<file path="src/rtl/stack_seq.sv">
// Stack sequencer: expands CALL/RET/INT/RETI into ordered push/pop memory transfers.
// Define STACK_BOUNDS_CHECK_EN to enable stack bounds checking and the sticky err flag.
module stack_seq #(
  parameter int          FLAG_W      = 8,
  parameter logic [31:0] STACK_BASE  = 32'h2000,
  parameter logic [31:0] STACK_LIMIT = 32'h2FFF
) (
  input  logic              clk,
  input  logic              rst,
  input  logic              call_req,
  input  logic              ret_req,
  input  logic              int_req,
  input  logic              reti_req,
  input  logic [31:0]       pc_in,
  input  logic [FLAG_W-1:0] flags_in,
  input  logic [31:0]       sp_addr,
  output logic [1:0]        sp_select,
  output logic              mem_req,
  output logic              mem_we,
  output logic [31:0]       mem_addr,
  output logic [31:0]       mem_wdata,
  input  logic              mem_ack,
  input  logic [31:0]       mem_rdata,
  output logic [31:0]       pc_out,
  output logic [FLAG_W-1:0] flags_out,
  output logic              done,
  output logic              busy,
  output logic              err
);

  // Handshake: mem_req holds with stable mem_we/mem_addr/mem_wdata until mem_ack;
  // a transfer completes on the cycle where mem_req and mem_ack are both high.
  typedef enum logic [2:0] {
    IDLE, PUSH_PC, PUSH_FL, POP_FL, POP_PC, DONE
  } state_t;

  state_t            state, state_nxt;
  logic [31:0]       pc_q;
  logic [FLAG_W-1:0] flags_q;
  logic              int_q;
  logic              any_req;
  logic              viol;
  logic              push_st;
  logic              pop_st;

  assign any_req = call_req | ret_req | int_req | reti_req;
  assign push_st = (state == PUSH_PC) || (state == PUSH_FL);
  assign pop_st  = (state == POP_FL)  || (state == POP_PC);

`ifdef STACK_BOUNDS_CHECK_EN
  logic err_q;
  // sp_addr is the next free slot, so a pop at the base would underflow.
  assign viol = (push_st && (sp_addr > STACK_LIMIT)) ||
                (pop_st  && (sp_addr <= STACK_BASE));
  assign err  = err_q;
`else
  assign viol = 1'b0;
  assign err  = 1'b0;
`endif

  assign done = (state == DONE);
  assign busy = (state != IDLE);

  always_comb begin
    state_nxt = state;
    sp_select = 2'b00;
    mem_req   = 1'b0;
    mem_we    = 1'b0;
    mem_addr  = 32'h0;
    mem_wdata = 32'h0;
    case (state)
      IDLE: begin
        if (int_req || call_req) state_nxt = PUSH_PC;
        else if (reti_req)       state_nxt = POP_FL;
        else if (ret_req)        state_nxt = POP_PC;
      end
      PUSH_PC, PUSH_FL: begin
        if (viol) begin
          state_nxt = DONE;
        end else begin
          mem_req   = 1'b1;
          mem_we    = 1'b1;
          mem_addr  = sp_addr;
          mem_wdata = (state == PUSH_PC) ? pc_q : 32'(flags_q);
          if (mem_ack) begin
            sp_select = 2'b01;
            state_nxt = (state == PUSH_PC && int_q) ? PUSH_FL : DONE;
          end
        end
      end
      POP_FL, POP_PC: begin
        if (viol) begin
          state_nxt = DONE;
        end else begin
          mem_req  = 1'b1;
          mem_addr = sp_addr - 32'd1;
          if (mem_ack) begin
            sp_select = 2'b10;
            state_nxt = (state == POP_FL) ? POP_PC : DONE;
          end
        end
      end
      DONE:    state_nxt = IDLE;
      default: state_nxt = IDLE;
    endcase
  end

  always_ff @(posedge clk) begin
    if (rst) begin
      state     <= IDLE;
      pc_q      <= 32'h0;
      flags_q   <= '0;
      int_q     <= 1'b0;
      pc_out    <= 32'h0;
      flags_out <= '0;
`ifdef STACK_BOUNDS_CHECK_EN
      err_q     <= 1'b0;
`endif
    end else begin
      state <= state_nxt;
      if (state == IDLE && any_req) begin
        pc_q    <= pc_in;
        flags_q <= flags_in;
        int_q   <= int_req;
      end
      if (state == POP_FL && mem_ack && !viol) flags_out <= mem_rdata[FLAG_W-1:0];
      if (state == POP_PC && mem_ack && !viol) pc_out    <= mem_rdata;
`ifdef STACK_BOUNDS_CHECK_EN
      if (viol) err_q <= 1'b1;
`endif
    end
  end

endmodule

</file>
<file path="config.mk">
export PLATFORM = ihp-sg13g2
export DESIGN_NAME = stack_seq
export DESIGN_NICKNAME = d
export VERILOG_FILES = /design/src/rtl/stack_seq.sv
export SDC_FILE = /design/constraint.sdc
export NUM_CORES = 1
export LEC_CHECK = 0
export ABC_AREA = 1
export BUFFER_PORTS_ARGS = -buffer_cell sg13g2_buf_4
export CORE_MARGIN = 20
export CORE_UTILIZATION = 45
export DETAILED_ROUTE_END_ITERATION = 12
export HOLD_SLACK_MARGIN = 0.1
export PLACE_DENSITY = 0.83
export SETUP_SLACK_MARGIN = 0.2
export SKIP_CTS_REPAIR_TIMING = 1
export SYNTH_ARGS = -nofsm -noshare
export SYNTH_HDL_FRONTEND = slang
export SYNTH_SLANG_ARGS = --single-unit
export TNS_END_PERCENT = 1
</file>
<file path="constraint.sdc">
create_clock -name clk -period 1.82 [get_ports clk]
set_input_delay 0.182 -clock clk [delete_from_list [all_inputs] [get_ports clk]]
set_output_delay 0.182 -clock clk [all_outputs]
set_load 0.02 [all_outputs]
</file>
==> results.json, run 1 <==
{
  "slew_violations": 0,
  "avgSynthCellArea_um2": 13.62,
  "max_freq_mhz": 511.9,
  "rsz0062_at_grt": "true",
  "grt_busiest_layer": "Metal2",
  "worstPathRequired_ps": 1640,
  "worstReg2RegStart": "state[0]$_SDFFE_PP0P_",
  "pre_cts_slack_ps": -82.49,
  "track_usage": 0.09297,
  "cts_tree": "built",
  "critPathCaptureType": "primary output",
  "cts_root_buf": "buf_4",
  "path_clk_slew_ps": 40,
  "antenna_cells": 0,
  "layout-drive-gt1-share": 0.2516,
  "ys_warn_count": 1,
  "drv_fanout": 1,
  "syn-instance-count": 622,
  "wl_per_cell_um": 24.49,
  "maxCapViolations": 0,
  "synth.distinct_cells": 25,
  "total_power_mw": 7.912,
  "fin_crit_ps": 1954,
  "row_count": 35,
  "timing.final.ws_setup_ps": -133.6,
  "final-setup-viol-count": 12,
  "grtUsagemetal3": 0.1497,
  "reg2reg_depth": 8,
  "design_area_um2": 14260,
  "peakVddDrop_uv": 6115,
  "vias": 5553,
  "ys_seq_area_frac": 0.4858,
  "fin_skew_ps": 5.383,
  "status": "finished, violations left",
  "tap_cells": 0,
  "dr.pass1.iters": 4,
  "chipHeight_um": 177.2,
  "critPathCapture": "mem_addr[27]",
  "clkSinkCount": 84,
  "nNetsFinal": 1162,
  "insertion_delay_ps": 320,
  "grt_max_degree": 17,
  "tns_ps": -754.7,
  "drt-total-wl_um": 25980,
  "worstPathArrival_ps": 1770,
  "finalCritPeriodShare": 1.073,
  "netlist_area_um2": 8471,
  "dieArea_um2": 31400,
  "grt_use_metal4": 0,
  "io_pins": 222,
  "io_buffers": 220,
  "grt_pass1_vias": 5020,
  "rrSetupSlack_ps": 320,
  "cts_buffers": 17,
  "syn_to_final_growth_pct": 68.39,
  "route.detailed.drc": 0,
  "violations": "max-fanout violations, negative setup slack",
  "worstSetupPathType": "input pin to primary output",
  "whs_ps": 151.7,
  "dp_hpwl_um": 18830,
  "dr.first_iter.drc_count": 286,
  "r2r_end": "flags_q[6]$_SDFFE_PP0P_",
  "tightestPinTransition_ps": 422.1,
  "grt_pass1_wl_um": 33230,
  "synth_seq_cells": 84,
  "leakage_nw": 369.9,
  "place_area_um2": 12470,
  "postRouteAntennaNets": 0,
  "power.density_nw_per_um2": 554.7,
  "viasPerCell": 5.234,
  "hp-class": "input pin to flop",
  "use_metal2": 0.2317,
  "fp.dieW_um": 177.2,
  "min_from": "mem_ack",
  "gp_congestion": 0.5747,
  "clock_path_buffers": 2,
  "htreeDepth": 4,
  "crit_start": "sp_addr[3]",
  "crit_path_max_fanout": 5,
  "hold_viol_final": 0,
  "core_um2": 18100,
  "start_util": 0.4681,
  "antenna_found_initial": 0,
  "relSlewSlack": 0.8317,
  "gr-total-overflow": 0,
  "worst_setup_path_start_kind": "input pin"
}
[synth_stat cells]
master	number	area, um2
o21ai_1	137	1243
inv_1	122	664.1
a21oi_1	105	952.6
dfrbpq_1	84	4115
nor2_1	48	348.4
buf_1	38	275.8
nand2_1	35	254.0
nand3_1	7	63.50
xnor2_1	7	101.6
nand2b_1	5	45.36
nor3_1	5	45.36
nand2_2	4	43.55
nor3_2	4	65.32
a21o_1	3	38.10
buf_4	3	43.55
nand4_1	3	32.66
and2_1	2	18.14
nor4_1	2	21.77
xor2_1	2	29.03
a22oi_1	1	10.85
buf_8	1	23.59
inv_4	1	10.89
nor2_2	1	10.89
tiehi	1	7.258
tielo	1	7.258
[registers in the layout (all words and copies together), names as in the netlist]
name / count
flags_q: 8
int_q: 1
pc_out: 32
state: 3
flags_out: 8
pc_q: 32
[area by class of cell]
type | instances | area [um2]
clock buffers | 17 | 391.9
clock inverters | 12 | 65.32
fillers | 777 | 3834
inverters | 123 | 676.8
multi-input cells | 371 | 3358
flip-flops and latches | 84 | 4115
tie cells | 85 | 616.9
repair buffers | 369 | 5040
[where the power goes]
part	total, mW	switching [mW]	internal, mW
clock	1.18	0.495	0.681
combinational	3.33	1.93	1.41
sequential	3.40	0.151	3.25
[through the flow]
stage,util,std cells
global route,0.7882,1061
finish,0.7882,1061
detailed placement,0.6888,954
CTS,0.7141,983
global placement,0.6888,954
floorplan,-,705
[layout by cell type, fill, tap and decap left out, types with 2 or more instances in the layout]
cell	synthesis	routed
nor2_1	48	45
nor2_2	1	4
xor2_1	2	2
buf_2	0	9
nand2b_1	5	5
and2_1	2	2
a21oi_1	105	104
nand3_1	7	7
nor3_1	5	4
buf_1	38	63
buf_8	1	19
buf_4	3	221
dfrbpq_1	84	84
nand2_1	35	35
dlygate4sd3_1	0	73
inv_1	122	133
nor3_2	4	5
tiehi	1	84
a21o_1	3	3
nand2_2	4	4
nand4_1	3	3
xnor2_1	7	7
o21ai_1	137	137
[worst max-delay path: stages]
cell and delay, ps:
buf_4 60, inv_1 40, nand4_1 160, nor3_2 110
nand4_1 210, nor3_2 190, nand3_1 160, nor3_2 200
nand2_1 110, xor2_1 110, o21ai_1 110, buf_4 130
[how the worst min path moves through the flow]
stage / endpoint / slack, ps / depth (start not counted)
final: flags_out[1]$_SDFFE_PP0P_ / 150 / 3
after detailed placement: pc_q[2]$_SDFFE_PP0P_ / 280 / 2
after CTS: pc_q[9]$_SDFFE_PP0P_ / 40 / 3
after floorplan: pc_q[0]$_SDFFE_PP0P_ / 270 / 2
after global placement: pc_q[7]$_SDFFE_PP0P_ / 280 / 2
after global routing: flags_out[6]$_SDFFE_PP0P_ / 150 / 3
[cell families (layout without fill, tap and decap cells)]
logic type	Yosys count	in the layout	share of synthesized area
compound gates	246	246	0.2649
xor+xnor	9	9	0.01542
buf+inv	165	521	0.1202
flops	84	84	0.4858
other cells	2	85	0.001713
simple gates	116	116	0.1120
[per-layer routing]
metal / routed length, um / up-vias
Metal5: 0 / -
Metal4: 994 / 0
Metal3: 10650 / 151
Metal2: 14340 / 2543
Metal1: - / 2859
Note: power is estimated with default switching activity, not from simulation.
==> inputs of run 2 (changes only) <==
CORE_MARGIN = 22   (was 20)
==> results.json, run 2 (same netlist as run 1, synthesis figures left out) <==
{
  "status": "finished, violations left",
  "violations": "max-fanout violations, negative setup slack",
  "io_pins": 222,
  "rsz0062_at_grt": "true",
  "start_util": 0.4551,
  "fin_skew_ps": 4.501,
  "htreeDepth": 4,
  "dp_hpwl_um": 19040,
  "wl_metal2_um": 13710,
  "maxCapViolations": 0,
  "wl_per_cell_um": 24.15,
  "tightestPinTransition_ps": 374.6,
  "fillers": 808,
  "fin_crit_ps": 1868,
  "syn_to_final_growth_pct": 68.04,
  "viasPerCell": 5.195,
  "largestRegisters": "pc_out x32, pc_q x32",
  "total_power_mw": 7.897,
  "pre_cts_slack_ps": -13.69,
  "gr-total-overflow": 0,
  "vias": 5486,
  "core_um2": 18620,
  "io_buffers": 220,
  "track_usage": 0.09013,
  "critPathCaptureType": "primary output",
  "crit_path_max_fanout": 5,
  "finalCritPeriodShare": 1.026,
  "clkSinkCount": 84,
  "chipHeight_um": 181.2,
  "dr.pass1.iters": 4,
  "grt_max_degree": 17,
  "timing.final.ws_setup_ps": -47.85,
  "fp.dieW_um": 181.2,
  "tns_ps": -140.2,
  "clock_path_buffers": 2,
  "drt-total-wl_um": 25510,
  "tap_cells": 0,
  "max_freq_mhz": 535.4,
  "hp-class": "input pin to flop",
  "final-setup-viol-count": 5,
  "wl_metal4_um": 1150,
  "gp_congestion": 0.6216,
  "power.density_nw_per_um2": 554.7,
  "antenna_cells": 0,
  "insertion_delay_ps": 340,
  "wl_metal3_um": 10640,
  "cts_root_buf": "buf_4",
  "mostFrequentLayoutCells": "219 x buf_4, 137 x o21ai_1, 129 x inv_1, 104 x a21oi_1, 84 x tiehi",
  "leakage_nw": 406.5,
  "drv_fanout": 1,
  "row_count": 36,
  "worstPathArrival_ps": 1690,
  "final_common_cell": "buf_4",
  "worstSetupPathType": "input pin to primary output",
  "peakVddDrop_uv": 12850,
  "slew_violations": 0,
  "path_clk_slew_ps": 30,
  "hold_viol_final": 0,
  "grt_pass1_wl_um": 33490,
  "dieArea_um2": 32840,
  "grt_pass1_vias": 4917,
  "postRouteAntennaNets": 0,
  "route.detailed.drc": 0,
  "nNetsFinal": 1157,
  "worstPathRequired_ps": 1640,
  "cts_tree": "built",
  "relSlewSlack": 0.8506,
  "worst_setup_path_start_kind": "input pin",
  "cts_buffers": 17,
  "dr.first_iter.drc_count": 295,
  "antenna_found_initial": 0,
  "layout-drive-gt1-share": 0.2604
}
==> run 2: cell count changes in the layout (fill, tap and decap cells not counted), moves of 2 or more <==
cell,delta
dfrbpq_1,-2
inv_1,-4
inv_2,+4
buf_4,-2
buf_2,+5
dfrbpq_2,+2
buf_1,-9
==> run 2: metrics by stage <==
step | hold slack, ps | instance area (um2) | cells | utilization
floorplan | 267.5 | 9074 | 705 | -
global placement | 278.2 | 12450 | 951 | 0.6686
detailed placement | 281.3 | 12450 | 951 | 0.6686
CTS | 27.28 | 12900 | 980 | 0.6932
global route | 132.6 | 14240 | 1056 | 0.7647
finish | 148.8 | 14240 | 1056 | 0.7647
==> run 2: path summary, 6_finish.rpt <==
kind / start / to / slack (ps) / depth (start not counted)
setup / recovery: sp_addr[0] / mem_addr[28] / -50 / 12
hold / removal: call_req / state[1]$_SDFFE_PP0P_ / 150 / 4
setup reg to reg: state[0]$_SDFFE_PP0P_ / pc_q[28]$_SDFFE_PP0P_ / 350 / 8
hold reg to reg: pc_out[30]$_SDFFE_PP0P_ / pc_out[30]$_SDFFE_PP0P_ / 290 / 2
==> run 2: area by class of cell <==
cell class,count,area (um2),area share
Clock buffer,17,391.9,0.02753
Multi-Input combinational cell,371,3351,0.2354
Timing Repair Buffer,364,5008,0.3518
Inverter,123,684.0,0.04805
Sequential cell,84,4119,0.2893
Clock inverter,12,65.32,0.004588
Tie cell,85,616.9,0.04333
==> run 2: layer usage <==
metal   vias to the layer above  track usage  part of all wire
Metal5                        -            0                 0
Metal4                        0     0.001093             0.045
Metal3                      163       0.1452              0.42
Metal2                     2474       0.2233              0.54
Metal1                     2849            -                 -
==> run 2: worst max-delay path, stage by stage <==
cell      delay (ps)
buf_16            60
nor2_2            60
nand4_1          160
nor3_2           120
nand4_1          170
nor3_2           150
nand3_1          150
nor3_2           180
nand3_1          140
a21oi_1          100
nand2b_1         100
buf_4            110
==> run 2: where the power goes <==
| group | total (mW) | switching (mW) | internal, mW |
|---|---|---|---|
| Sequential | 3.40 | 0.152 | 3.25 |
| Combinational | 3.31 | 1.91 | 1.41 |
| Clock | 1.18 | 0.495 | 0.683 |
| Total | 7.90 | 2.55 | 5.34 |
==> inputs of run 3 (changes only) <==
==> constraint.sdc (replaced) <==
create_clock -name clk -period 1.82 [get_ports clk]
set_input_delay 0.364 -clock clk [delete_from_list [all_inputs] [get_ports clk]]
set_output_delay 0.364 -clock clk [all_outputs]
set_load 0.02 [all_outputs]
==> results.json, run 3 (same netlist as run 1, synthesis figures left out) <==
{
  "fp.dieW_um": 181.2,
  "layout-drive-gt1-share": 0.2843,
  "syn_to_final_growth_pct": 57.38,
  "status": "finished, violations left",
  "start_util": 0.4551,
  "row_count": 36,
  "wl_metal2_um": 12240,
  "maxCapViolations": 0,
  "tightestPinTransition_ps": 299.3,
  "fin_crit_ps": 2202,
  "wl_per_cell_um": 22.85,
  "finalCritPeriodShare": 1.210,
  "clkSinkCount": 84,
  "power.switching_mw": 2.521,
  "antenna_cells": 0,
  "critPathCaptureType": "primary output",
  "gp_congestion": 0.6156,
  "route.detailed.drc": 0,
  "tap_cells": 0,
  "relSlewSlack": 0.8806,
  "io_buffers": 220,
  "path_clk_slew_ps": 40,
  "top_layer_used": "Metal4",
  "worstSetupPathType": "input pin to primary output",
  "leakage_nw": 422.3,
  "rsz0062_at_grt": "true",
  "tns_ps": -5465,
  "pwr-share-comb": 0.425,
  "largestRegisters": "pc_out x32, pc_q x32",
  "chipHeight_um": 181.2,
  "crit_start": "sp_addr[4]",
  "wl_metal4_um": 509,
  "gr-total-overflow": 0,
  "worstPathArrival_ps": 1840,
  "p_sw_frac": 0.3177,
  "worstPathRequired_ps": 1460,
  "slew_violations": 0,
  "insertion_delay_ps": 330,
  "cts_tree": "built",
  "dr.pass1.iters": 4,
  "total_power_mw": 7.937,
  "antenna_found_initial": 0,
  "worstReg2RegStart": "state[1]$_SDFFE_PP0P_",
  "dp_hpwl_um": 19700,
  "core_um2": 18620,
  "critPathCapture": "mem_addr[27]",
  "track_usage": 0.09360,
  "htreeDepth": 4,
  "grt_pass1_wl_um": 35110,
  "peakVddDrop_uv": 7070,
  "nNetsFinal": 1107,
  "viasPerCell": 5.059,
  "hp-class": "input pin to flop",
  "fin_skew_ps": 2.291,
  "final_core_util": 0.7162,
  "cts_buffers": 17,
  "hold_viol_final": 0,
  "grt_max_degree": 17,
  "final_common_cell": "buf_4",
  "fin_cells": 1006,
  "timing.final.ws_setup_ps": -382.2,
  "violations": "max-fanout violations, negative setup slack",
  "worst_setup_path_start_kind": "input pin",
  "dr.first_iter.drc_count": 272,
  "reg2reg_depth": 8,
  "wl_metal3_um": 10230,
  "pre_cts_slack_ps": -373.9,
  "clock_path_buffers": 2,
  "postRouteAntennaNets": 0,
  "grt_pass1_vias": 5175,
  "crit_path_max_fanout": 5,
  "vias": 5089,
  "power.density_nw_per_um2": 595.3,
  "max_freq_mhz": 454.1,
  "drv_fanout": 1,
  "dieArea_um2": 32840,
  "final-setup-viol-count": 21,
  "io_pins": 222,
  "drt-total-wl_um": 22990,
  "cts_root_buf": "buf_4",
  "power.internal_mw": 5.415,
  "rrSetupSlack_ps": 440,
  "pwr-share-seq": 0.429,
  "place_inst": 977,
  "fillers": 966,
  "mostFrequentLayoutCells": "222 x buf_4, 137 x o21ai_1, 129 x inv_1, 102 x a21oi_1, 84 x tiehi",
  "clockPowerShare": 0.146,
  "r2r_end": "flags_q[0]$_SDFFE_PP0P_"
}
run 3: cell count changes in the layout (fill, tap and decap cells not counted), sizes merged:
cell	before	now
dlygate4sd3	74	0
buf	307	331
run 3: stage by stage:
step	area, um2	hold slack, ps
floorplan	9074	267.5
global placement	12640	277.5
detailed placement	12640	280.0
CTS	13090	218.9
global route	13330	205.5
finish	13330	229.5
run 3: worst min path at each step:
| stage | to | slack, ps | cells after the start | from |
|---|---|---|---|---|
| finish | pc_out[25]$_SDFFE_PP0P_ | 230 | 3 | mem_rdata[25] |
| global route | pc_out[25]$_SDFFE_PP0P_ | 210 | 3 | mem_rdata[25] |
| CTS | pc_out[25]$_SDFFE_PP0P_ | 220 | 3 | mem_rdata[25] |
| detailed placement | flags_out[6]$_SDFFE_PP0P_ | 280 | 2 | flags_out[6]$_SDFFE_PP0P_ |
| global placement | pc_q[2]$_SDFFE_PP0P_ | 280 | 2 | pc_q[2]$_SDFFE_PP0P_ |
| floorplan | pc_q[0]$_SDFFE_PP0P_ | 270 | 2 | pc_q[0]$_SDFFE_PP0P_ |
run 3: critical path: stages:
cell and delay, ps:
buf_4 60, inv_1 40, nand4_1 170, nor3_2 120, nand4_1 180, nor3_2 150
nand3_1 140, nor3_2 180, nand2_1 100, xor2_1 110, o21ai_1 100, buf_4 130
run 3: per-layer routing:
metal | track usage | vias to the layer above
Metal4 | 0.0008198 | 0
Metal2 | 0.2349 | 2235
Metal1 | - | 2759
Metal5 | 0 | -
Metal3 | 0.1488 | 95
run 3: layout make-up:
class,instances,area (um2),area share
flip-flops and latches,84,4121,0.3091
multi-input cells,371,3375,0.2531
clock buffers,17,391.9,0.02940
inverters,123,691.3,0.05185
repair buffers,314,4072,0.3054
tie cells,85,616.9,0.04627
clock inverters,12,65.32,0.004899
run 3: power by group through the flow:
stage,combinational [mW],sequential [mW],clock [mW]
floorplan,1.56,3.45,0
global placement,3.12,3.40,0
detailed placement,3.16,3.42,0
CTS,3.18,3.40,1.19
global route,3.67,3.44,1.27
finish,3.37,3.41,1.16
